<file path="config.mk">
export PLATFORM = asap7
export DESIGN_NAME = instr_fetch_unit_flat
export DESIGN_NICKNAME = d
export VERILOG_FILES = /design/src/rtl/instr_fetch_unit_if.sv /design/src/rtl/instr_fetch_unit.sv /design/src/flat_wrapper.sv
export SDC_FILE = /design/constraint.sdc
export NUM_CORES = 1
export LEC_CHECK = 0
export CORE_MARGIN = 0.5
export CORE_UTILIZATION = 35
export CORNER = BC
export CTS_CLUSTER_DIAMETER = 40
export DETAILED_ROUTE_END_ITERATION = 8
export DONT_BUFFER_PORTS = 1
export SLEW_MARGIN = 20
export SYNTH_ARGS = -nofsm -noshare
export SYNTH_HDL_FRONTEND = slang
export SYNTH_SLANG_ARGS = --single-unit
</file>
<file path="constraint.sdc">
# times in ps, capacitances in fF
create_clock -name clk -period 152 [get_ports clk]
set_input_delay 7.6 -clock clk [delete_from_list [all_inputs] [get_ports clk]]
set_output_delay 7.6 -clock clk [all_outputs]
set_load 2 [all_outputs]
</file>
<file path="src/rtl/instr_fetch_unit_if.sv">
// Fetch-unit boundary: program-counter handshake, instruction-memory bus and decode port.
// The fetch unit connects through "master"; the surrounding pipeline and memory connect through "slave".
interface instr_fetch_unit_if #(
  parameter int ADDR_W = 32,
  parameter int DATA_W = 32
);
  logic [ADDR_W-1:0] pc_reg;
  logic              pc_adv;
  logic              imem_req;
  logic [ADDR_W-1:0] imem_addr;
  logic              imem_gnt;
  logic              imem_rvalid;
  logic [DATA_W-1:0] imem_rdata;
  logic              flush;
  logic              inst_valid;
  logic              inst_ready;
  logic [DATA_W-1:0] inst_data;
  logic [ADDR_W-1:0] inst_pc;

  modport master (
    input  pc_reg, imem_gnt, imem_rvalid, imem_rdata, flush, inst_ready,
    output pc_adv, imem_req, imem_addr, inst_valid, inst_data, inst_pc
  );

  modport slave (
    output pc_reg, imem_gnt, imem_rvalid, imem_rdata, flush, inst_ready,
    input  pc_adv, imem_req, imem_addr, inst_valid, inst_data, inst_pc
  );
endinterface

</file>
<file path="src/rtl/instr_fetch_unit.sv">
// Instruction fetch unit: issues one outstanding read per PC over req/gnt + rvalid, advances
// the PC on grant and buffers {pc, word} pairs in a small FIFO towards decode.
module instr_fetch_unit #(
  parameter int ADDR_W     = 32,
  parameter int DATA_W     = 32,
  parameter int FIFO_DEPTH = 2
) (
  input  logic                clk,
  input  logic                reset,
  instr_fetch_unit_if.master  bus
);

  localparam int PTR_W = $clog2(FIFO_DEPTH);
  localparam int CNT_W = PTR_W + 1;

  typedef enum logic [1:0] {IDLE, REQ, WAIT, DROP} state_t;

  state_t            state, state_nxt;
  logic [ADDR_W-1:0] req_pc;

  logic [DATA_W-1:0] fifo_data [FIFO_DEPTH];
  logic [ADDR_W-1:0] fifo_pc   [FIFO_DEPTH];
  logic [PTR_W-1:0]  wr_ptr, rd_ptr;
  logic [CNT_W-1:0]  count;

  logic req, grant, push, pop, has_space;

  // Space is checked at issue; with a single outstanding request the later push always fits.
  assign has_space = (count < CNT_W'(FIFO_DEPTH));
  assign pop       = bus.inst_valid & bus.inst_ready;

  // NOTE: every signal driven here gets a default first so no path can infer a latch.
  always_comb begin
    state_nxt = state;
    req       = 1'b0;
    grant     = 1'b0;
    push      = 1'b0;
    case (state)
      IDLE: state_nxt = REQ;
      REQ: begin
        req = has_space & ~reset;
        if (req && bus.imem_gnt) begin
          grant     = 1'b1;
          state_nxt = bus.flush ? DROP : WAIT;
        end
      end
      WAIT: begin
        if (bus.imem_rvalid) begin
          push      = ~bus.flush;
          state_nxt = REQ;
        end else if (bus.flush) begin
          state_nxt = DROP;
        end
      end
      DROP: if (bus.imem_rvalid) state_nxt = REQ;
      default: state_nxt = IDLE;
    endcase
  end

  // NOTE: sequential state uses non-blocking assignments so all registers update together.
  always_ff @(posedge clk) begin
    if (reset) begin
      state  <= IDLE;
      req_pc <= '0;
    end else begin
      state <= state_nxt;
      if (grant) req_pc <= bus.pc_reg;
    end
  end

  always_ff @(posedge clk) begin
    if (reset || bus.flush) begin
      wr_ptr <= '0;
      rd_ptr <= '0;
      count  <= '0;
    end else begin
      if (push) wr_ptr <= wr_ptr + PTR_W'(1);
      if (pop)  rd_ptr <= rd_ptr + PTR_W'(1);
      case ({push, pop})
        2'b10:   count <= count + CNT_W'(1);
        2'b01:   count <= count - CNT_W'(1);
        default: count <= count;
      endcase
    end
  end

  // NOTE: storage is not reset; entries are only visible while count says they are valid.
  always_ff @(posedge clk) begin
    if (push) begin
      fifo_data[wr_ptr] <= bus.imem_rdata;
      fifo_pc[wr_ptr]   <= req_pc;
    end
  end

  assign bus.imem_req   = req;
  assign bus.imem_addr  = bus.pc_reg;
  assign bus.pc_adv     = grant;
  assign bus.inst_valid = (count != '0);
  assign bus.inst_data  = bus.inst_valid ? fifo_data[rd_ptr] : '0;
  assign bus.inst_pc    = bus.inst_valid ? fifo_pc[rd_ptr]   : '0;

endmodule

</file>
<file path="src/flat_wrapper.sv">
// flat-port wrapper written by rule: the top's interface ports become plain ports
module instr_fetch_unit_flat 
#(
  parameter int ADDR_W     = 32,
  parameter int DATA_W     = 32,
  parameter int FIFO_DEPTH = 2
)
  (clk, reset, bus_pc_reg, bus_imem_gnt, bus_imem_rvalid, bus_imem_rdata, bus_flush, bus_inst_ready, bus_pc_adv, bus_imem_req, bus_imem_addr, bus_inst_valid, bus_inst_data, bus_inst_pc);
  instr_fetch_unit_if #(.ADDR_W(ADDR_W), .DATA_W(DATA_W)) bus_i ();
  input  logic clk;
  input  logic reset;
  input wire logic [$bits(bus_i.pc_reg)-1:0] bus_pc_reg;
  input wire logic [$bits(bus_i.imem_gnt)-1:0] bus_imem_gnt;
  input wire logic [$bits(bus_i.imem_rvalid)-1:0] bus_imem_rvalid;
  input wire logic [$bits(bus_i.imem_rdata)-1:0] bus_imem_rdata;
  input wire logic [$bits(bus_i.flush)-1:0] bus_flush;
  input wire logic [$bits(bus_i.inst_ready)-1:0] bus_inst_ready;
  output wire logic [$bits(bus_i.pc_adv)-1:0] bus_pc_adv;
  output wire logic [$bits(bus_i.imem_req)-1:0] bus_imem_req;
  output wire logic [$bits(bus_i.imem_addr)-1:0] bus_imem_addr;
  output wire logic [$bits(bus_i.inst_valid)-1:0] bus_inst_valid;
  output wire logic [$bits(bus_i.inst_data)-1:0] bus_inst_data;
  output wire logic [$bits(bus_i.inst_pc)-1:0] bus_inst_pc;
  assign bus_i.pc_reg = bus_pc_reg;
  assign bus_i.imem_gnt = bus_imem_gnt;
  assign bus_i.imem_rvalid = bus_imem_rvalid;
  assign bus_i.imem_rdata = bus_imem_rdata;
  assign bus_i.flush = bus_flush;
  assign bus_i.inst_ready = bus_inst_ready;
  assign bus_pc_adv = bus_i.pc_adv;
  assign bus_imem_req = bus_i.imem_req;
  assign bus_imem_addr = bus_i.imem_addr;
  assign bus_inst_valid = bus_i.inst_valid;
  assign bus_inst_data = bus_i.inst_data;
  assign bus_inst_pc = bus_i.inst_pc;
  instr_fetch_unit #(.ADDR_W(ADDR_W), .DATA_W(DATA_W), .FIFO_DEPTH(FIFO_DEPTH)) u_core (.clk(clk), .reset(reset), .bus(bus_i));
endmodule
</file>
==> results.cfg, run 1 <==
[run_status]
outcome = finished, violations left
failed_checks = setup timing

[sta]
final.setup.worst_slack_ps = -57.56
max_slew_margin_pct = 84.42
report.final.setup_viol = 232
worst_clock_skew_ps = 7.153
timing_max_transition_violations_final = 0
final_period_minus_worst_setup_slack_ps = 209.6
post-route-period-util_pct = 137.9
setup-tns-final_ps = -8582
fmax_mhz = 4772
hold_viol = 0
worstMarginPinSlew_ps = 49.84
rsz_0062_raised_after_global_routing = true

[cts]
cts.sinks = 167
clock_latency_ps = 66
tritoncts_clock_tree = built
ctsHtreeMaxLevel = 4
clk_slew_on_worst_s_h_paths_ps = 14
cts_inserted_buffers = 17
cts_root_buffer = BUFx4_ASAP7_75t_R
cts.path.max_buffers = 2

[drt]
dr_total_vias = 8755
detailedRoute.firstPassIterationCount = 4
vias_per_cell = 6.538
drt-total-wl_mm = 2.895
average_wire_length_per_cell_after_detail_routing_microns = 2.162
post-route-drc-count = 0
route.antenna.remaining_nets = 0
detail_route.iter0.violations = 153

[die]
starting_density_of_the_core_pct = 35.39
die_area_sq_um = 338.6
chipHeight_microns = 18.40
std_cell_rows = 64
fp.dieW_microns = 18.40
pin_count = 169
core-area_sq_um = 299.5

[worst_setup_path]
regToRegEndpoint = u_core.req_pc[7]$_SDFFE_PP0P_
worst-r2r-cell-count = 8
worstPathRequired_ps = 144
worstPathMaxFanout = 5
worstSetupPathType = flip-flop to primary output
worstPathArrival_ps = 202
worstSetupStartpointType = flip-flop
reg2reg_from = u_core.state[1]$_SDFFE_PP0P_
reg2reg_setup_slack_ps = -49
worst_setup_path_end_kind = primary output

[synth]
yosysUniqueCellTypes = 24
synth.net_count = 880
syn_area_per_cell_sq_um = 0.1309
synthDominantCellAreaShare_pct = 45.94
synth_comb_area_leader = compound AO/OA/AOI/OAI gates
synthSimpleGateAreaFrac_pct = 20.50
portion_of_the_post_synthesis_area_used_by_sequential_elements_pct = 45.94
synth_warnings = 1
synth.largest_area_cell = DFFHQNx1_ASAP7_75t_R
post_synth_instance_area_sq_um = 106.0
syn_inst = 810
ys_top_cells_by_area = DFFHQNx1_ASAP7_75t_R 46%, NAND2x1_ASAP7_75t_R 11%, OA211x2_ASAP7_75t_R 11%
synth_xor_xnor_area_share_pct = 0.1513
compound_gate_portion_of_the_synthesized_area_pct = 23.47
postSynthRegisterBits = 167
synthAdderAreaFrac_pct = 0

[cells_and_area]
area_delta_synth_final_pct = 56.46
final_net_count = 1268
mostFrequentLayoutCell = BUFx2_ASAP7_75t_R
final_cell_mix = 340 x BUFx2_ASAP7_75t_R, 164 x DFFHQNx1_ASAP7_75t_R, 96 x OA211x2_ASAP7_75t_R
final_cell_area_sq_um = 165.8
layout-drive-gt1-share_pct = 66.56
multi_input_area_sq_um = 56.76
sequential_cell_area_sq_um = 48.76
insertedDiodeCount = 0
fillerInstances = 1313

[grt]
grt_max_degree = 28
grt_first_pass_wirelength_mm = 3.952
total_grt_usage_pct = 9.405
total_congestion_overflow_after_global_routing = 0
number_of_global_route_vias_before_repair = 7389

[power_and_ir_drop]
pwr_density_cell_nw_per_um2 = 27760
vdd_ir_drop_max_uv = 8972
cellLeakagePower_nw = 142.7

[placed_design]
hpwlAfterDp_mm = 1.307
port_buffers = 0
dpl_cell_area_sq_um = 107.7
place.gp.congestion = 0.5253

[run]
max_cap_viol_count = 0

[hold_path]
hold_start = bus_imem_rvalid
worstHoldEndpoint = u_core.state[1]$_SDFFE_PP0P_
holdCritPathClass = input pin to flip-flop
hold_path_depth = 6
==> power by group <==
part	switching (W)	leakage, nW	internal [W]
Sequential	0.000243	26.2	0.00199
Combinational	0.000230	111	0.000491
Clock	0.000684	5.29	0.000962
==> cells in the mapped netlist <==
| master | instances |
|---|---|
| OAI21x1_ASAP7_75t_R | 1 |
| INVx2_ASAP7_75t_R | 2 |
| OR2x2_ASAP7_75t_R | 2 |
| AOI21x1_ASAP7_75t_R | 33 |
| BUFx3_ASAP7_75t_R | 9 |
| DFFHQNx1_ASAP7_75t_R | 167 |
| NOR2x1_ASAP7_75t_R | 35 |
| AOI211x1_ASAP7_75t_R | 1 |
| INVx1_ASAP7_75t_R | 71 |
| NAND2x1_ASAP7_75t_R | 131 |
| AND5x2_ASAP7_75t_R | 2 |
| XNOR2x2_ASAP7_75t_R | 1 |
| AND4x1_ASAP7_75t_R | 1 |
| BUFx2_ASAP7_75t_R | 76 |
| BUFx6f_ASAP7_75t_R | 6 |
| OA21x2_ASAP7_75t_R | 36 |
| OR4x1_ASAP7_75t_R | 1 |
| OA211x2_ASAP7_75t_R | 96 |
| AND2x2_ASAP7_75t_R | 67 |
| BUFx4f_ASAP7_75t_R | 1 |
| OR3x1_ASAP7_75t_R | 1 |
| OR5x1_ASAP7_75t_R | 1 |
| AND3x1_ASAP7_75t_R | 2 |
| AO21x1_ASAP7_75t_R | 67 |
==> timing repair <==
item                       CTS  global route
pin swaps                   73            37
setup endpoints to repair  223           234
gates resized for setup    269           109
hold buffers               198           141
cloned                      37             4
hold endpoints to repair   135           100
setup buffers               34            19
==> registers in the layout, indices dropped and copies added (netlist names), named ones only <==
signal            count
u_core.count          2
u_core.wr_ptr         1
u_core.state          2
u_core.req_pc        32
u_core.rd_ptr         1
u_core.fifo_data     64
u_core.fifo_pc       64
==> per-stage QoR <==
stage,hold WS (ps),util [%],setup slack [ps],instances,total power [W]
final,4.539,55.37,-57.56,1339,0.004605
after global routing,2.496,55.37,-64.80,1339,0.004707
after CTS,-36.81,49.61,-57.10,1186,0.004479
after detailed placement,11.42,35.94,-16.44,887,0.002623
after global placement,11.32,35.94,-17.03,887,0.002618
after floorplan,11.18,-,-19.32,810,0.002619
==> cell families after synthesis <==
family	count (synthesis)
buffers and inverters	165
xor gates and xnor gates	1
AOI/OAI and AO/OA	234
DFF	167
and+or+nand+nor	243
==> final cells by class <==
cell class	instances	area share, %
clock inverter	7	0.3692
clock buffer	25	3.068
tap	128	2.251
inverter	73	1.987
timing repair buffer	460	28.70
multi-input combinational	479	34.22
sequential	167	29.40
==> worst max-delay path by stage <==
stage | start | end | cells after the start
3_5_place_dp | u_core.state[1]$_SDFFE_PP0P_ | u_core.req_pc[26]$_SDFFE_PP0P_ | 5
2_1_floorplan | u_core.count[1]$_SDFFE_PP0P_ | u_core.req_pc[14]$_SDFFE_PP0P_ | 6
4_1_cts | flip-flop | bus_inst_pc[24] | 4
3_3_place_gp | u_core.state[1]$_SDFFE_PP0P_ | u_core.req_pc[28]$_SDFFE_PP0P_ | 5
5_1_grt | flip-flop | bus_inst_pc[9] | 5
6_report | flip-flop | bus_inst_pc[9] | 5
==> per-layer routing <==
| metal | part of all wire, % | global-route usage [%] | wire (microns) |
|---|---|---|---|
| M7 | 0 | 0 | 0 |
| M6 | 0 | 0 | 0 |
| M5 | 2.0 | 1.768 | 59 |
| M4 | 9.1 | 3.577 | 263 |
| M3 | 50 | 18.37 | 1442 |
| M2 | 39 | 22.18 | 1128 |
==> critical path, stage by stage, from the launching register on <==
cell and delay, ps:
DFFHQNx3_ASAP7_75t_R 51, BUFx6f_ASAP7_75t_R 19, BUFx12f_ASAP7_75t_R 15, BUFx16f_ASAP7_75t_R 17
NAND2x2_ASAP7_75t_R 8, OA211x2_ASAP7_75t_R 24
(Power assumes the default switching activity.)
==> run 2: changes to the inputs <==
Settings changed: CELL_PAD_IN_SITES_DETAIL_PLACEMENT from default to 0, CELL_PAD_IN_SITES_GLOBAL_PLACEMENT from default to 1, PLACE_DENSITY_LB_ADDON from default to 0.1, TNS_END_PERCENT from default to 20.
==> run 2 against run 1 <==
Compared with the run above: the flow still finishes with violations (setup timing); combinational power down 14%; wire length down 17%; sequential cell count unchanged; clock skew down 3.0 ps; core utilization down 8.0 points; register-to-register slack better by 11 ps; clock power down 12%; count of clock-buffer cells in the layout down 4; hold slack worse by 1.5 ps; sequential share of layout area up 4.9 points; first-iteration DRC count down 27%; final area down 14%; critical path type unchanged; largest cell class is now sequential cells; highest routed layer unchanged.
==> results.cfg, run 2 (synthesis results as in run 1) <==
[cells_and_area]
mostFrequentLayoutCell = BUFx2_ASAP7_75t_R
fin_util_pct = 47.41
final_net_count = 1211
final_cell_mix = 340 x BUFx2_ASAP7_75t_R, 164 x DFFHQNx1_ASAP7_75t_R, 125 x NAND2x1_ASAP7_75t_R
layout-drive-gt1-share_pct = 56.72
reg.largest.list = u_core.fifo_data x64, u_core.fifo_pc x64, u_core.req_pc x32
insertedDiodeCount = 0
area_delta_synth_final_pct = 33.96

[grt]
grt_max_degree = 31
number_of_global_route_vias_before_repair = 7122
total_grt_usage_pct = 8.255
grt_first_pass_wirelength_mm = 3.543
total_congestion_overflow_after_global_routing = 0

[sta]
report.final.setup_viol = 222
final.setup.worst_slack_ps = -51.54
final_period_minus_worst_setup_slack_ps = 203.5
fmax_mhz = 4913
hold_viol = 0
post-route-period-util_pct = 133.9
fin_worst_hold_slack_ps = 3.014
worst_clock_skew_ps = 4.174
max_slew_margin_pct = 81.33
setup-tns-final_ps = -5462
rsz_0062_raised_after_global_routing = true
worstMarginPinSlew_ps = 59.74
timing_max_transition_violations_final = 0

[worst_setup_path]
worst-r2r-cell-count = 7
worstPathMaxFanout = 30
worst_setup_path_end_kind = primary output
worstSetupStartpointType = flip-flop
worstPathRequired_ps = 144
slowest_cp_cell = DFFHQNx3_ASAP7_75t_R
crit_chain = BUFx6f > NAND2x1 > OA211x2
worstPathArrival_ps = 196
slowest_delay_ps = 57
worstSetupPathType = flip-flop to primary output

[placed_design]
hpwlAfterDp_mm = 1.447
port_buffers = 0
place.gp.congestion = 0.5440

[power_and_ir_drop]
totalPowerFinal_w = 0.004254
vdd_ir_drop_max_uv = 9399
pwr_density_cell_nw_per_um2 = 29960
cellLeakagePower_nw = 105.2

[drt]
wl_m2_microns = 981
average_wire_length_per_cell_after_detail_routing_microns = 1.884
detailedRoute.firstPassIterationCount = 3
detail_route.iter0.violations = 111
dr_total_vias = 8048
dr_wl_m4_microns = 171
route.antenna.remaining_nets = 0
route.m3.wl_mm = 1.200
vias_per_cell = 6.283
post-route-drc-count = 0
drt-total-wl_mm = 2.414

[cts]
ctsHtreeMaxLevel = 4
cts.sinks = 167
cts_root_buffer = BUFx4_ASAP7_75t_R
clk_slew_on_worst_s_h_paths_ps = 13
clock_latency_ps = 63
tritoncts_clock_tree = built
cts.path.max_buffers = 2
cts_inserted_buffers = 17

[run_status]
outcome = finished, violations left
failed_checks = setup timing

[run]
max_cap_viol_count = 0

[die]
core-area_sq_um = 299.5
starting_density_of_the_core_pct = 35.39
chipHeight_microns = 18.40
pin_count = 169
std_cell_rows = 64
fp.dieW_microns = 18.40
die_area_sq_um = 338.6

[hold_path]
holdCritPathClass = input pin to flip-flop
hold_path_depth = 5
[run 2: changes by cell type in the layout (fill, tap and decap cells not counted), sizes merged]
cell,previous run,this run
NAND2,131,132
OR2,3,2
INV,80,83
BUF,485,424
[run 2: final timing paths]
path,to,start,slack [ps]
setup / recovery,bus_inst_pc[31],flip-flop,-52
setup reg to reg,u_core.req_pc[5]$_SDFFE_PP0P_,u_core.count[1]$_SDFFE_PP0P_,-38
hold reg to reg,u_core.fifo_pc[0][12]$_DFFE_PP_,u_core.fifo_pc[0][12]$_DFFE_PP_,37
hold / removal,u_core.req_pc[25]$_SDFFE_PP0P_,bus_pc_reg[25],3
[run 2: cell type report]
cell class                      instances  area, sq um
Clock inverter                         10       0.8311
Timing Repair Buffer                  403        33.96
Inverter                               73        3.266
Multi-Input combinational cell        479        47.34
Sequential cell                       167        48.76
Tap cell                              128        3.732
Clock buffer                           21        4.112
Fill cell                            1468        157.5
[run 2: timing repair]
action / CTS / global route
endpoints found under the setup margin: 221 / 232
gates resized for setup: 45 / 9
hold endpoints to repair: 144 / 98
cloned: 9 / 1
pin swaps: 10 / 13
setup buffers: 7 / 2
hold buffers: 189 / 150
[run 2: layer usage]
metal / up-vias / share of wire [%] / track usage, %
M6: 0 / 0 / 0
M2: 4309 / 41 / 18.26
M7: - / 0 / 0
M5: 0 / 2.5 / 1.900
M1: 3285 / - / -
M4: 115 / 7.1 / 3.046
M3: 339 / 50 / 16.94
[run 2: critical path, delay by kind of cell, from the launching register on]
family / cells / cell delay, ps
AND/OR/NAND/NOR: 1 / 14
buffers and inverters: 1 / 23
AO/OA/AOI/OAI: 1 / 25
flip-flops: 1 / 57
[run 2: report_power, final]
group | internal, W | switching (W)
sequential | 0.00199 | 0.000183
clock | 0.000786 | 0.000671
combinational | 0.000411 | 0.000209
total | 0.00319 | 0.00106
[run 2: stage by stage]
stage,instance area (sq um),setup slack (ps),instances
final,142.0,-51.54,1281
after floorplan,106.5,-19.32,810
after detailed placement,108.1,-18.81,892
after global routing,142.0,-59.32,1281
after CTS,130.4,-51.48,1128
after global placement,108.1,-19.41,892
